### src/rtl/gbc_bram_arbiter.sv
// Two-port arbiter sharing one single-port BRAM between the CPU path (A) and the
// cache fill engine (B); fixed A priority with a starvation guard, tagged read return.
module gbc_bram_arbiter #(
  parameter int unsigned AddressWidth = 15,
  parameter int unsigned DataWidth    = 8,
  parameter int unsigned ReadLatency  = 1,
  parameter int unsigned StarveLimit  = 8
) (
  input  logic                    Clk,
  input  logic                    Reset,
  input  logic                    AAccess,
  input  logic                    AWrite,
  input  logic [AddressWidth-1:0] AAddress,
  input  logic [DataWidth-1:0]    ADataIn,
  output logic                    AReady,
  output logic                    ADataReady,
  output logic [DataWidth-1:0]    ADataOut,
  input  logic                    BAccess,
  input  logic                    BWrite,
  input  logic [AddressWidth-1:0] BAddress,
  input  logic [DataWidth-1:0]    BDataIn,
  output logic                    BReady,
  output logic                    BDataReady,
  output logic [DataWidth-1:0]    BDataOut,
  output logic                    BramEn,
  output logic                    BramWrite,
  output logic [AddressWidth-1:0] BramAddress,
  output logic [DataWidth-1:0]    BramDataOut,
  input  logic [DataWidth-1:0]    BramDataIn
);

  localparam int unsigned CntWidth = 8;
  localparam logic [CntWidth-1:0] StarveMax = CntWidth'(StarveLimit);

  logic                    grant_a_c;
  logic                    grant_b_c;
  logic                    b_first_c;
  logic                    issue_rd_c;
  logic                    a_ret_c;
  logic                    b_ret_c;

  logic [CntWidth-1:0]     starve_cnt_q, starve_cnt_d;
  logic [ReadLatency-1:0]  pipe_vld_q, pipe_vld_d;
  logic [ReadLatency-1:0]  pipe_tag_q, pipe_tag_d;  // tag 1 = port B
  logic [DataWidth-1:0]    a_data_q, a_data_d;
  logic [DataWidth-1:0]    b_data_q, b_data_d;

  // Grant: A wins contention unless B has waited StarveLimit cycles.
  always_comb begin
    grant_a_c = 1'b0;
    grant_b_c = 1'b0;
    b_first_c = (starve_cnt_q == StarveMax);
    if (Reset) begin
      if (AAccess && BAccess) begin
        grant_b_c = b_first_c;
        grant_a_c = !b_first_c;
      end else begin
        grant_a_c = AAccess;
        grant_b_c = BAccess;
      end
    end
  end

  // BRAM drive; idle address/data follow port A, zero while in reset.
  always_comb begin
    AReady      = grant_a_c;
    BReady      = grant_b_c;
    BramEn      = grant_a_c | grant_b_c;
    BramWrite   = (grant_a_c & AWrite) | (grant_b_c & BWrite);
    BramAddress = '0;
    BramDataOut = '0;
    if (Reset) begin
      BramAddress = grant_b_c ? BAddress : AAddress;
      BramDataOut = grant_b_c ? BDataIn  : ADataIn;
    end
  end

  // Starvation counter and read-tag pipeline next state.
  always_comb begin
    starve_cnt_d = starve_cnt_q;
    issue_rd_c   = (grant_a_c & !AWrite) | (grant_b_c & !BWrite);
    pipe_vld_d   = ReadLatency'({pipe_vld_q, issue_rd_c});
    pipe_tag_d   = ReadLatency'({pipe_tag_q, grant_b_c});
    if (!BAccess || grant_b_c) begin
      starve_cnt_d = '0;
    end else if (starve_cnt_q < StarveMax) begin
      starve_cnt_d = starve_cnt_q + CntWidth'(1);
    end
  end

  // Read return: the pipe output lines up with the cycle BramDataIn is valid.
  always_comb begin
    a_ret_c    = Reset & pipe_vld_q[ReadLatency-1] & !pipe_tag_q[ReadLatency-1];
    b_ret_c    = Reset & pipe_vld_q[ReadLatency-1] &  pipe_tag_q[ReadLatency-1];
    a_data_d   = a_ret_c ? BramDataIn : a_data_q;
    b_data_d   = b_ret_c ? BramDataIn : b_data_q;
    ADataReady = a_ret_c;
    BDataReady = b_ret_c;
    ADataOut   = a_data_d;
    BDataOut   = b_data_d;
  end

  always_ff @(posedge Clk) begin
    if (!Reset) begin
      starve_cnt_q <= '0;
      pipe_vld_q   <= '0;
      pipe_tag_q   <= '0;
      a_data_q     <= '0;
      b_data_q     <= '0;
    end else begin
      starve_cnt_q <= starve_cnt_d;
      pipe_vld_q   <= pipe_vld_d;
      pipe_tag_q   <= pipe_tag_d;
      a_data_q     <= a_data_d;
      b_data_q     <= b_data_d;
    end
  end

endmodule

### config.mk
export PLATFORM = ihp-sg13g2
export DESIGN_NAME = gbc_bram_arbiter
export DESIGN_NICKNAME = d
export VERILOG_FILES = /design/src/rtl/gbc_bram_arbiter.sv
export SDC_FILE = /design/constraint.sdc
export NUM_CORES = 1
export LEC_CHECK = 0
export BUFFER_PORTS_ARGS = -buffer_cell sg13g2_buf_2
export CAP_MARGIN = 20
export CORE_MARGIN = 25
export CORE_UTILIZATION = 30
export CTS_BUF_LIST = sg13g2_buf_2 sg13g2_buf_4 sg13g2_buf_8
export DETAILED_ROUTE_END_ITERATION = 10
export PLACE_DENSITY = 0.63
export SYNTH_ARGS = -nofsm -noshare
export SYNTH_HDL_FRONTEND = slang
export SYNTH_SLANG_ARGS = --single-unit
### constraint.sdc
create_clock -name Clk -period 0.9 [get_ports Clk]
set_input_delay 0.045 -clock Clk [delete_from_list [all_inputs] [get_ports Clk]]
set_output_delay 0.045 -clock Clk [all_outputs]
set_load 0.01 [all_outputs]
### Yosys cells after proc, flatten, opt, wreduce, memory -nomap -nowiden

Cells that the tools add are included.

* add/subtract/negate cells: 1
* magnitude comparators: 1
* equality and inequality tests: 1
* mux-type cells: 10
* bitwise gates (word level): 11
* reduce and logical (&&, ||, !) cells: 8

Operators with widths (count)
* 8-bit two-way mux: 4
* 15-bit two-way mux: 2
* 8-bit by 1-bit adder with 8-bit output, second input constant: 1
* 8-bit by 4-bit == test with 1-bit output, second input constant: 1
* 8-bit by 4-bit less-than comparator with 1-bit output, second input constant: 1
* 1-bit bitwise AND: 7
* 1-bit zero test: 5
* 1-bit two-way mux: 4
* 1-bit bitwise OR: 3
* 2-bit OR reduction: 1
* 1-bit logical AND: 1
* 1-bit logical OR: 1
* 1-bit NOT: 1

* register bits after elaboration: 26
* output and inout bits: 45

### Longest topological paths before layout

Gate-level depths: netlist of run 1.

* word-level depth: 6
* depth in mapped cells: 7

### Least setup slack after synthesis of run 1

Ideal clock, no wire load.

* kind: flip-flop to output port
* from: register starve_cnt_q[7]
* to: output BramAddress[0]
* arrival: 0.965 ns
* data required time: 0.855 ns
* path slack: -0.110 ns
* cell stages (with the launch flop): 7
* path through: dfrbpq_1 nor4_2 and3_1 o21ai_1 buf_4 buf_8 a21o_1

* word-level cells in the longest chain between the ends: 5

RTL lines
* from (decl): line 42 `logic [CntWidth-1:0] starve_cnt_q, starve_cnt_d;`
* from (signal assigned): line 111 `starve_cnt_q <= starve_cnt_d;`
* 8-bit by 4-bit == test with 1-bit output: line 52 `b_first_c = (starve_cnt_q == StarveMax);`
* 1-bit two-way mux: line 54 `if (AAccess && BAccess) begin`
* 1-bit two-way mux: line 53 `if (Reset) begin`
* 15-bit two-way mux: line 73 `BramAddress = grant_b_c ? BAddress : AAddress;`
* 15-bit two-way mux: line 72 `if (Reset) begin`
* to (decl): line 27 `output logic [AddressWidth-1:0] BramAddress,`

No other way between the ends.

### Final worst setup path of run 1

* from: register starve_cnt_q[7]
* to: output BramDataOut[2]

* word-level cells in the longest chain between the ends: 5

RTL lines
* 8-bit by 4-bit == test with 1-bit output: line 52
* 1-bit two-way mux: line 54
* 1-bit two-way mux: line 53
* 8-bit two-way mux: line 74 `BramDataOut = grant_b_c ? BDataIn : ADataIn;`
* 8-bit two-way mux: line 72
* to (decl): line 28 `output logic [DataWidth-1:0] BramDataOut,`

No other way between the ends.

==> key figures, run 1 <==
Cells and area
  – ANT cells: 0
  – Post-Layout Cell Count: 373
  – Nets: approximately 430
  – Most common cell after layout, fill and taps aside: buf_2
  – Area growth syn-to-layout: 56.6%
  – Layout cell share with drive strength beyond 1: 0.408
  – Post-route design area: 4740 sq um
  – Most frequent cells in the layout: buf_2, buf_1, nand2_1, tiehi, a21o_1

Global route
  – Initial antenna violation count: 0
  – First-pass GRT wire length: roughly 13,000 um
  – Grt ovf: 0
  – Vias in the first global route: a little under 2,000
  – Largest net degree at the start of global routing: 9
  – All-layer global routing usage: 0.0541

Clock network
  – CTS tree: done
  – CTS buffer count: 5
  – Worst skew pair latency: 0.19 ns
  – Clock root buffer: buf_4
  – H-tree levels: 2
  – Clk buf depth: 2
  – Clk slew on worst S/H paths: 0.05 ns
  – CTS sink cnt: 26

Critical path
  – CP Data Required Time: about 0.85 ns
  – Critical Path End Type: output pin
  – CP max stage delay: ~0.2 ns
  – Crit path top cell by count: buf_4
  – Critical Path, Cell by Cell: nor4_2 -> and3_1 -> o21ai_1 -> buf_4 -> buf_4 -> a21o_1 -> buf_2
  – Worst-path fanout max: 8
  – Reg2reg path depth: 7
  – CP Class: register to output pin
  – CP max stage cell: dfrbpq_2
  – Crit path DAT: between 1 and 1.5 ns
  – Worst setup SP type: register

Die
  – Tap cell count: 0
  – Core Region: 9810 sq um
  – Area of the die: 22,700 sq um
  – Core Rows: 26
  – IO Pins: between 100 and 150
  – Initial Util: 0.309
  – Die Ht: between 150 and 200 um
  – Die X: around 150 um

STA
  – Least-Margin Pin Slew: around 0.16 ns
  – Clock skew: around 0.0028 ns
  – RSZ-0062 raised after global routing: yes
  – Final Hold Vio Count: 0
  – Max-fanout violation count: 0
  – Max transition margin: 0.936
  – Finish-stage setup viols: 56
  – Setup ws final: -0.336 ns
  – Final min period: around 1.2 ns
  – FMAX: 809 MHz
  – Max-slew violations: 0
  – Final Cycle Share: 1.37

Pwr
  – Pint: approximately 0.0020 W
  – P_sw: 0.000445 W
  – Comb power frac: 0.173
  – VDD IR max: roughly 0.0064 V
  – PD cells: ~520 nW/um^2
  – Sw Share: 0.180
  – P_leak: 339 nW
  – Sequential power share: 0.642
  – Clk network pwr share: 0.185
  – Pwr Total: 0.00247 W

Drt
  – Vias per cell: around 4.7
  – DRT Wirelength: between 9000 and 10,000 um
  – Residual DRC count: 0
  – Final ANT Viol Nets: 0
  – Wire length on Metal3: 4650 um
  – Metal2 Wirelength: 4340 um
  – DRT iter0 DRCs: 63
  – Routed via count: roughly 1,800
  – Metal4 WL: roughly 66 um
  – Pre-antenna DRT Iters: 4
  – Wire per inst: about 24 um

Synth
  – Synthesized netlist cell count: around 190
  – Synth Area per Inst: around 16 sq um
  – Count of different cell masters after synthesis: 24
  – Register bit total from synthesis: 26
  – Post-synthesis instance area: 3030 sq um
  – Sequential area share after synthesis: 0.420
  – Synthesis Warnings: 1

Placement
  – Inst Count DP: 340
  – Post-DP HPWL: 7570 um
  – Post-place instance area: between 4000 and 5000 sq um
  – Routability Congestion: between 0.6 and 0.7
  – # port buffers: 104

Run
  – Max_cap viols: 0

Min path
  – Hold Path Class: primary input to register
  – WHS Path Cells: 3

Status
  – Failing checks: negative setup slack
  – Outcome: finished with violations
==> Yosys cell counts <==
cell type / n / area, sq um
nor2_1: 3 / 21.8
a221oi_1: 1 / 14.5
o21ai_1: 3 / 27.2
xor2_1: 3 / 43.5
nand4_1: 2 / 21.8
a21oi_1: 27 / 245
dfrbpq_1: 26 / 1270
tiehi: 1 / 7.26
nor2b_1: 1 / 9.07
mux2_1: 16 / 290
nor3_1: 2 / 18.1
nand3b_1: 1 / 12.7
nand2_1: 27 / 196
inv_1: 5 / 27.2
and3_1: 2 / 25.4
buf_8: 2 / 47.2
buf_4: 4 / 58.1
buf_1: 11 / 79.8
nor4_2: 1 / 21.8
nand3_1: 6 / 54.4
and2_1: 21 / 191
nand2b_1: 2 / 18.1
buf_2: 1 / 9.07
a21o_1: 25 / 318
==> cells by family after synthesis <==
family / Yosys count / synth area share
compound gates: 56 / 0.199
xor+xnor: 3 / 0.0144
buf+inv: 23 / 0.0731
flops: 26 / 0.420
mux: 16 / 0.0958
other cells: 1 / 0.00240
simple gates: 68 / 0.195
==> cell type report <==
type / instances / area (sq um)
Timing Repair Buffer: 166 / 1560
Clock inverter: 2 / 10.9
Fill cell: 622 / 5070
Multi-Input combinational cell: 143 / 1600
Inverter: 5 / 29.0
Sequential cell: 26 / 1280
Tie cell: 26 / 189
Clock buffer: 5 / 72.6
==> flip-flops by register name, summed over array words and instances (netlist names) <==
signal,cells
a_data_q,8
pipe_tag_q,1
starve_cnt_q,8
pipe_vld_q,1
b_data_q,8
==> per-stage QoR <==
| stage | setup TNS [ns] | util | hold WS (ns) | worst slack [ns] |
|---|---|---|---|---|
| 2_1_floorplan | -1.77 | - | 0.159 | -0.0837 |
| 3_3_place_gp | -3.62 | 0.437 | 0.266 | -0.155 |
| 3_5_place_dp | -4.18 | 0.437 | 0.271 | -0.167 |
| 4_1_cts | -9.97 | 0.472 | 0.0586 | -0.345 |
| 5_1_grt | -14.88 | 0.484 | 0.0626 | -0.437 |
| 6_report | -9.70 | 0.484 | 0.0730 | -0.336 |
==> final timing paths <==
| check | slack, ns | to | from |
|---|---|---|---|
| setup / recovery | -0.34 | BramDataOut[2] | starve_cnt_q[7] |
| hold / removal | 0.07 | pipe_vld_q | AWrite |
| setup reg to reg | -0.17 | pipe_vld_q | starve_cnt_q[7] |
| hold reg to reg | 0.30 | starve_cnt_q[5] | starve_cnt_q[5] |
==> critical path, delay by kind of cell (launching register included) <==
kind                   cells  cell delay [ns]
AND/OR/NAND/NOR            2             0.34
buffers and inverters      3             0.28
flip-flops                 1             0.20
AO/OA/AOI/OAI              2             0.18
==> metal layers <==
layer,track usage,share of wire
Metal3,0.0992,0.51
Metal2,0.119,0.48
Metal4,0,0.0073
Metal5,0,0
==> power by group through the flow <==
stage	combinational [W]	sequential, W	clock, W
finish	0.000427	0.00158	0.000456
global route	0.000472	0.00158	0.000529
CTS	0.000413	0.00158	0.000472
detailed placement	0.000391	0.00160	0
global placement	0.000386	0.00160	0
floorplan	0.000190	0.00160	0
==> timing repair <==
item | CTS | global route
pin swaps | 7 | 6
gates resized for setup | 15 | 23
endpoints found under the setup margin | 56 | 65
hold buffers | 0 | 0
setup buffers | 24 | 9
No activity file was read; power rests on OpenSTA's default activity.
==> inputs of run 2 (changes only) <==
--- a/config.mk
+++ b/config.mk
@@ -5,13 +5,15 @@
 export SDC_FILE = /design/constraint.sdc
 export NUM_CORES = 1
 export LEC_CHECK = 0
+export ABC_AREA = 1
 export BUFFER_PORTS_ARGS = -buffer_cell sg13g2_buf_2
 export CAP_MARGIN = 20
 export CORE_MARGIN = 25
-export CORE_UTILIZATION = 30
+export CORE_UTILIZATION = 44
 export CTS_BUF_LIST = sg13g2_buf_2 sg13g2_buf_4 sg13g2_buf_8
 export DETAILED_ROUTE_END_ITERATION = 10
-export PLACE_DENSITY = 0.63
+export PLACE_DENSITY = 0.84
+export SLEW_MARGIN = 20
 export SYNTH_ARGS = -nofsm -noshare
 export SYNTH_HDL_FRONTEND = slang
 export SYNTH_SLANG_ARGS = --single-unit
==> run 2 against run 1 <==
  * The flow still finishes with violations (negative setup slack)
  * Count of clock-buffer cells in the layout unchanged
  * Utilization up 26 points
  * Clock power increased by 0.9%
  * Synthesized cell count up 44%
  * Die area fell by 18%
  * Hold slack got worse by 0.026 ns
  * Sequential power about the same
  * Critical path type unchanged
  * Critical endpoint is now BramAddress[7]
  * Largest power group unchanged
  * Highest routed layer unchanged
==> key figures, run 2 <==
Status
  – Outcome: finished with violations
  – Failing checks: negative setup slack

Drt
  – DRT Wirelength: 10,400 um (+15%)
  – Routed via count: 2,265 (+29%)
  – Wire per inst: 22.7 um (-6.3%)
  – Metal4 WL: 405 um (+510%)
  – DRT iter0 DRCs: 161 (+160%)
  – Wire length on Metal3: 4420 um (-4.9%)
  – Metal2 Wirelength: 5570 um (+28%)
  – Vias per cell: 4.96 (+4.9%)
  – Pre-antenna DRT Iters: 4 (unchanged)
  – Final ANT Viol Nets: 0 (unchanged)
  – Residual DRC count: 0 (unchanged)

STA
  – Final Cycle Share: 1.31 (-0.0590)
  – Final min period: 1.18 ns (-0.0531 ns)
  – Clock skew: 0.00428 ns (+0.00145 ns)
  – Least-Margin Pin Slew: 0.168 ns (+0.00655 ns)
  – Final Hold Vio Count: 0 (unchanged)
  – Max-slew violations: 0 (unchanged)
  – Setup ws final: -0.283 ns (+0.0531 ns)
  – Max transition margin: 0.933 (-0.00261)
  – Finish-stage setup viols: 46 (-18%)
  – Setup_tns: -7.26 ns (+2.44 ns)
  – Fin Hold WS: 0.0467 ns (-0.0263 ns)
  – Max-fanout violation count: 0 (unchanged)
  – FMAX: 846 MHz (+4.5%)
  – RSZ-0062 raised after global routing: yes

Clock network
  – CTS tree: done
  – Clk slew on worst S/H paths: 0.05 ns (about the same)
  – CTS buffer count: 5 (unchanged)
  – H-tree levels: 2 (unchanged)
  – CTS sink cnt: 26 (unchanged)
  – Clk buf depth: 2 (unchanged)
  – Worst skew pair latency: 0.20 ns (about the same)
  – # hold bufs at CTS: 0 (unchanged)
  – Clock root buffer: buf_4

Synth
  – Biggest area consumer among synthesized cells: dfrbpq_1
  – Register bit total from synthesis: 26 (unchanged)
  – Synth area leaders: dfrbpq_1, nand2_1, nand3_1
  – Post-synthesis instance area: 3270 sq um (+7.9%)
  – Synthesized netlist cell count: 277 (+44%)
  – Most frequent cell after synthesis: nand2_1
  – Count of different cell masters after synthesis: 20 (-17%)
  – Top FF cell, synth: dfrbpq_1
  – Sequential area share after synthesis: 0.390 (-0.0308)
  – Commonest cells post-synth: nand2_1, inv_1, nand3_1, dfrbpq_1, a21oi_1
  – Share of the synthesized area in the top cell type: 0.390 (-0.0308)
  – Synthesis Warnings: 1 (unchanged)
  – Synth Area per Inst: 11.8 sq um (-25%)

Cells and area
  – Post-Layout Cell Count: 457 (+23%)
  – Most common cell after layout, fill and taps aside: buf_2
  – Biggest regs: a_data_q: 8 flops, b_data_q: 8 flops, starve_cnt_q: 8 flops
  – Layout cell share with drive strength beyond 1: 0.536 (+0.129)
  – ANT cells: 0 (unchanged)
  – Most frequent cells in the layout: buf_2, nand2_2, buf_1
  – Area growth syn-to-layout: 61.7%
  – Fillers: 329 (-47%)
  – Nets: 517 (+19%)
  – Post-route design area: 5290 sq um (+11%)

Critical path
  – Worst-path fanout max: 8 (unchanged)
  – CP Class: register to output pin
  – Crit path DAT: 1.14 ns (-0.05 ns)
  – CP Data Required Time: 0.85 ns (about the same)
  – Crit path top cell by count: nand2_2
  – Critical Path End Type: output pin
  – CP max stage delay: 0.19 ns (about the same)
  – Worst path buffer plus inverter count: 3 (unchanged)
  – Family with the most delay on the worst path: simple AND/OR/NAND/NOR gates
  – CP max stage cell: dfrbpq_2
  – Worst setup SP type: register
  – Critical Path, Cell by Cell: inv_2 -> nand2_2 -> nor2_2 -> nand2_2 -> nand2_2 -> nand2_2 -> buf_8 -> nand2_2 -> nand2_2 -> buf_2

Die
  – Core Rows: 22 (-15%)
  – Initial Util: 0.460 (+0.151)
  – Die Ht: 136 um (-9.5%)
  – IO Pins: 105 (unchanged)
  – Die X: 136 um (-9.5%)
  – Core Region: 7110 sq um (-28%)
  – Area of the die: 18,600 sq um (-18%)
  – Tap cell count: 0 (unchanged)

Global route
  – First-pass GRT wire length: 14,400 um (+8.4%)
  – Largest net degree at the start of global routing: 9 (unchanged)
  – All-layer global routing usage: 0.0708 (+0.0167)
  – Grt ovf: 0 (unchanged)
  – Vias in the first global route: 2,195 (+11%)
  – Initial antenna violation count: 0 (unchanged)

Pwr
  – VDD IR max: 0.00404 V (-37%)
  – P_leak: 157 nW (-54%)
  – PD cells: 478 nW/um^2 (-8.1%)

Min path
  – Hold Path Class: primary input to register

Run
  – Max_cap viols: 0 (unchanged)

Placement
  – Post-place instance area: 4540 sq um (+6.0%)
  – # port buffers: 104 (unchanged)
  – Routability Congestion: 0.610 (+0.33%)
  – Inst Count DP: 423 (+24%)
  – Post-DP HPWL: 7850 um (+3.7%)
  – Dpl ws: -0.0791 ns (+0.0882 ns)
==> run 2: cell types whose count changed in the layout (fill, tap and decap cells not counted), sizes merged, moves of 7 or more <==
cell	previous run	this run
buf	171	164
nand2	27	129
and2	21	2
mux2	16	0
nand3	6	30
a21o	25	0
inv	7	44
nor2	3	10
a21oi	27	19
==> run 2: per-stage QoR <==
step	utilization	total power, W
floorplan	-	0.00179
global placement	0.639	0.00200
detailed placement	0.639	0.00200
CTS	0.700	0.00249
global route	0.744	0.00262
finish	0.744	0.00253
==> run 2: what timing repair did <==
item	in CTS	in global routing
endpoints found under the setup margin	45	53
pin swaps	10	12
resized for setup	40	74
setup buffers	33	8
==> run 2: worst paths after layout <==
check | start | end | slack [ns] | cells after the start
setup / recovery | starve_cnt_q[1] | BramAddress[7] | -0.28 | 10
hold / removal | BramDataIn[4] | a_data_q[4] | 0.05 | 3
setup reg to reg | starve_cnt_q[1] | pipe_tag_q | -0.08 | 9
hold reg to reg | starve_cnt_q[6] | starve_cnt_q[6] | 0.29 | 2
==> run 2: power breakdown <==
part | switching (W) | internal, W
logic | 0.000254 | 0.000226
registers | 0.00000515 | 0.00158
clock network | 0.000248 | 0.000212
==> run 2: metal layers <==
layer	vias to the layer above	track usage	part of all wire
Metal1	1194	-	-
Metal2	995	0.171	0.54
Metal3	76	0.118	0.43
Metal5	-	0	0
Metal4	0	0	0.039
==> run 2: worst register-to-register path, stage by stage, from the launching register on <==
cell,delay [ns]
dfrbpq_2,0.19
inv_2,0.04
nand2_2,0.06
nor2_2,0.08
nand2_2,0.07
nand2_2,0.07
nand2_2,0.13
buf_2,0.12
buf_1,0.08
inv_1,0.03
==> run 2: layout make-up <==
class	count	area [sq um]	share of cell area
tie	26	189	0.0357
sequential	26	1280	0.243
timing repair buffer	159	1500	0.284
clock inverter	2	10.9	0.00206
inverter	42	296	0.0560
clock buffer	5	72.6	0.0137
multi-input combinational	197	1940	0.366
==> run 2: kinds of logic (layout without fill, tap and decap cells) <==
logic type,after synthesis,in the layout,synth area share
xor gates and xnor gates,2,2,0.00888
AOI/OAI and AO/OA,19,19,0.0527
other,1,26,0.00222
DFF,26,26,0.390
and+or+nand+nor,176,176,0.435
buffers and inverters,53,208,0.112
==> inputs of run 3 (changes only) <==
--- a/config.mk
+++ b/config.mk
@@ -12,6 +12,7 @@
 export CORE_UTILIZATION = 44
 export CTS_BUF_LIST = sg13g2_buf_2 sg13g2_buf_4 sg13g2_buf_8
 export DETAILED_ROUTE_END_ITERATION = 10
+export MAX_ROUTING_LAYER = Metal4
 export PLACE_DENSITY = 0.84
 export SLEW_MARGIN = 20
 export SYNTH_ARGS = -nofsm -noshare
==> constraint.sdc (replaced) <==
create_clock -name Clk -period 0.9 [get_ports Clk]
set_input_delay 0.18 -clock Clk [delete_from_list [all_inputs] [get_ports Clk]]
set_output_delay 0.18 -clock Clk [all_outputs]
set_load 0.01 [all_outputs]
==> run 3 against run 2 <==
  * The run still ends with negative setup slack unresolved
  * Sequential power is essentially flat
  * Design area increased by 8.1%
  * Global-route usage rose by 3.5 points
  * Setup slack worse by 0.13 ns
  * Routed wire length rose by 11%
  * First-iteration DRC count rose by 21%
==> key figures, run 3 (synthesis gave the netlist of run 2 again) <==
Global route
  – Largest net degree at the start of global routing: 9 (unchanged)
  – Grt ovf: 0 (unchanged)
  – First-pass GRT wire length: 15,600 um (+8.7%)
  – All-layer global routing usage: 0.106 (+0.0352)
  – Vias in the first global route: 2,346 (+6.9%)
  – Initial antenna violation count: 0 (unchanged)

Status
  – Failing checks: negative setup slack
  – Outcome: finished with violations

Clock network
  – Clk buf depth: 2 (unchanged)
  – # hold bufs at CTS: 0 (unchanged)
  – H-tree levels: 2 (unchanged)
  – Worst skew pair latency: 0.20 ns (about the same)
  – Clk slew on worst S/H paths: 0.05 ns (about the same)
  – CTS buffer count: 5 (unchanged)
  – CTS sink cnt: 26 (unchanged)
  – Clock root buffer: buf_4
  – CTS tree: done

Die
  – Area of the die: 18,600 sq um (unchanged)
  – Die Ht: 136 um (unchanged)
  – Die X: 136 um (unchanged)
  – Core Region: 7110 sq um (unchanged)
  – Initial Util: 0.460 (unchanged)
  – Tap cell count: 0 (unchanged)
  – IO Pins: 105 (unchanged)
  – Core Rows: 22 (unchanged)

Run
  – Max_cap viols: 0 (unchanged)

STA
  – Final min period: 1.31 ns (+0.131 ns)
  – Max-slew violations: 0 (unchanged)
  – RSZ-0062 raised after global routing: yes
  – FMAX: 761 MHz (-10%)
  – Setup_tns: -14.02 ns (-6.76 ns)
  – Max-fanout violation count: 0 (unchanged)
  – Final Hold Vio Count: 0 (unchanged)
  – Least-Margin Pin Slew: 0.166 ns (-0.00222 ns)
  – Final Cycle Share: 1.46 (+0.145)
  – Clock skew: 0.00423 ns (-0.0000423 ns)
  – Max transition margin: 0.934 (about the same)
  – Finish-stage setup viols: 47 (+2.2%)
  – Setup ws final: -0.414 ns (-0.131 ns)

Pwr
  – P_leak: 141 nW (-10%)
  – PD cells: 459 nW/um^2 (-4.0%)
  – VDD IR max: 0.00411 V (+1.7%)

Min path
  – Hold Path Class: primary input to register

Drt
  – Routed via count: 2,333 (+3.0%)
  – Residual DRC count: 0 (unchanged)
  – Vias per cell: 4.72 (-4.7%)
  – Final ANT Viol Nets: 0 (unchanged)
  – DRT Wirelength: 11,500 um (+11%)
  – DRT iter0 DRCs: 195 (+21%)
  – Wire per inst: 23.2 um (+2.3%)
  – Pre-antenna DRT Iters: 4 (unchanged)

Critical path
  – Worst-path fanout max: 8 (unchanged)
  – CP Class: register to output pin
  – Crit path top cell by count: nand2_2
  – CP Data Required Time: 0.72 ns (-0.13 ns)
  – CP max stage delay: 0.19 ns (about the same)
  – CP max stage cell: dfrbpq_1
  – Critical Path End Type: output pin
  – Critical Path, Cell by Cell: inv_2 -> nand2_2 -> nor2_2 -> nand2_2 -> nand2_2 -> nand2_2 -> buf_8 -> nand2_2 -> nand2_2 -> buf_2
  – Crit path DAT: 1.13 ns (about the same)
  – Worst setup SP type: register

Placement
  – Dpl ws: -0.181 ns (-0.102 ns)
  – Post-DP HPWL: 8400 um (+7.1%)
  – Routability Congestion: 0.753 (+23%)
  – Inst Count DP: 477 (+13%)
  – Post-place instance area: 5100 sq um (+12%)
  – # port buffers: 104 (unchanged)

Cells and area
  – ANT cells: 0 (unchanged)
  – Area growth syn-to-layout: 74.8%
  – Layout cell share with drive strength beyond 1: 0.551 (+0.0145)
  – Fillers: 293 (-11%)
  – Biggest regs: a_data_q: 8 flops, b_data_q: 8 flops, starve_cnt_q: 8 flops
  – Most frequent cells in the layout: buf_2, nand2_2, buf_1
  – Most common cell after layout, fill and taps aside: buf_2
  – Post-route design area: 5710 sq um (+8.1%)
  – Post-Layout Cell Count: 494 (+8.1%)
  – Nets: 553 (+7.0%)
[run 3: changes by cell type in the layout (fill, tap and decap cells not counted), sizes merged]
cell  before  now
buf      164  201
[run 3: cell type report]
| type | instances | area (sq um) | area share |
|---|---|---|---|
| Clock buffer | 6 | 81.6 | 0.0143 |
| Tie cell | 26 | 189 | 0.0330 |
| Timing Repair Buffer | 195 | 1880 | 0.329 |
| Sequential cell | 26 | 1280 | 0.224 |
| Inverter | 42 | 287 | 0.0502 |
| Multi-Input combinational cell | 197 | 1980 | 0.347 |
| Clock inverter | 2 | 10.9 | 0.00191 |
[run 3: per-layer routing]
| layer | vias to the layer above | global-route usage | routed length, um |
|---|---|---|---|
| Metal5 | - | - | 0 |
| Metal4 | 0 | 0 | 321 |
| Metal1 | 1266 | - | - |
| Metal3 | 52 | 0.121 | 4830 |
| Metal2 | 1015 | 0.192 | 6330 |
[run 3: final timing paths]
path / to / cells past startpoint / slack [ns] / start
worst max-delay path: BramAddress[14] / 10 / -0.41 / starve_cnt_q[7]
worst min-delay path: pipe_vld_q / 4 / 0.18 / BWrite
worst max register to register: pipe_vld_q / 10 / -0.05 / starve_cnt_q[7]
worst min register to register: starve_cnt_q[5] / 1 / 0.30 / starve_cnt_q[5]
[run 3: critical path: cells and delay by family (launching register included)]
| kind | cells | cell delay (ns) |
|---|---|---|
| and+or+nand+nor | 7 | 0.49 |
| buffers and inverters | 3 | 0.26 |
| DFF | 1 | 0.19 |
[run 3: per-stage QoR]
stage	utilization	power [W]	hold WS [ns]
after global placement	0.718	0.00204	0.264
after global routing	0.804	0.00272	0.170
after CTS	0.767	0.00255	0.178
final	0.804	0.00262	0.176
after floorplan	-	0.00181	0.255
after detailed placement	0.718	0.00205	0.267
[run 3: what timing repair did]
action / in CTS / in global routing
endpoints found under the setup margin: 48 / 65
hold endpoints to repair: 0 / 0
pin swaps: 11 / 19
setup buffers: 16 / 9
gates resized for setup: 42 / 57
[run 3: power breakdown]
group	switching [W]	internal, W
registers	0.00000624	0.00158
logic	0.000264	0.000257
clock network	0.000281	0.000234
total	0.000552	0.00207
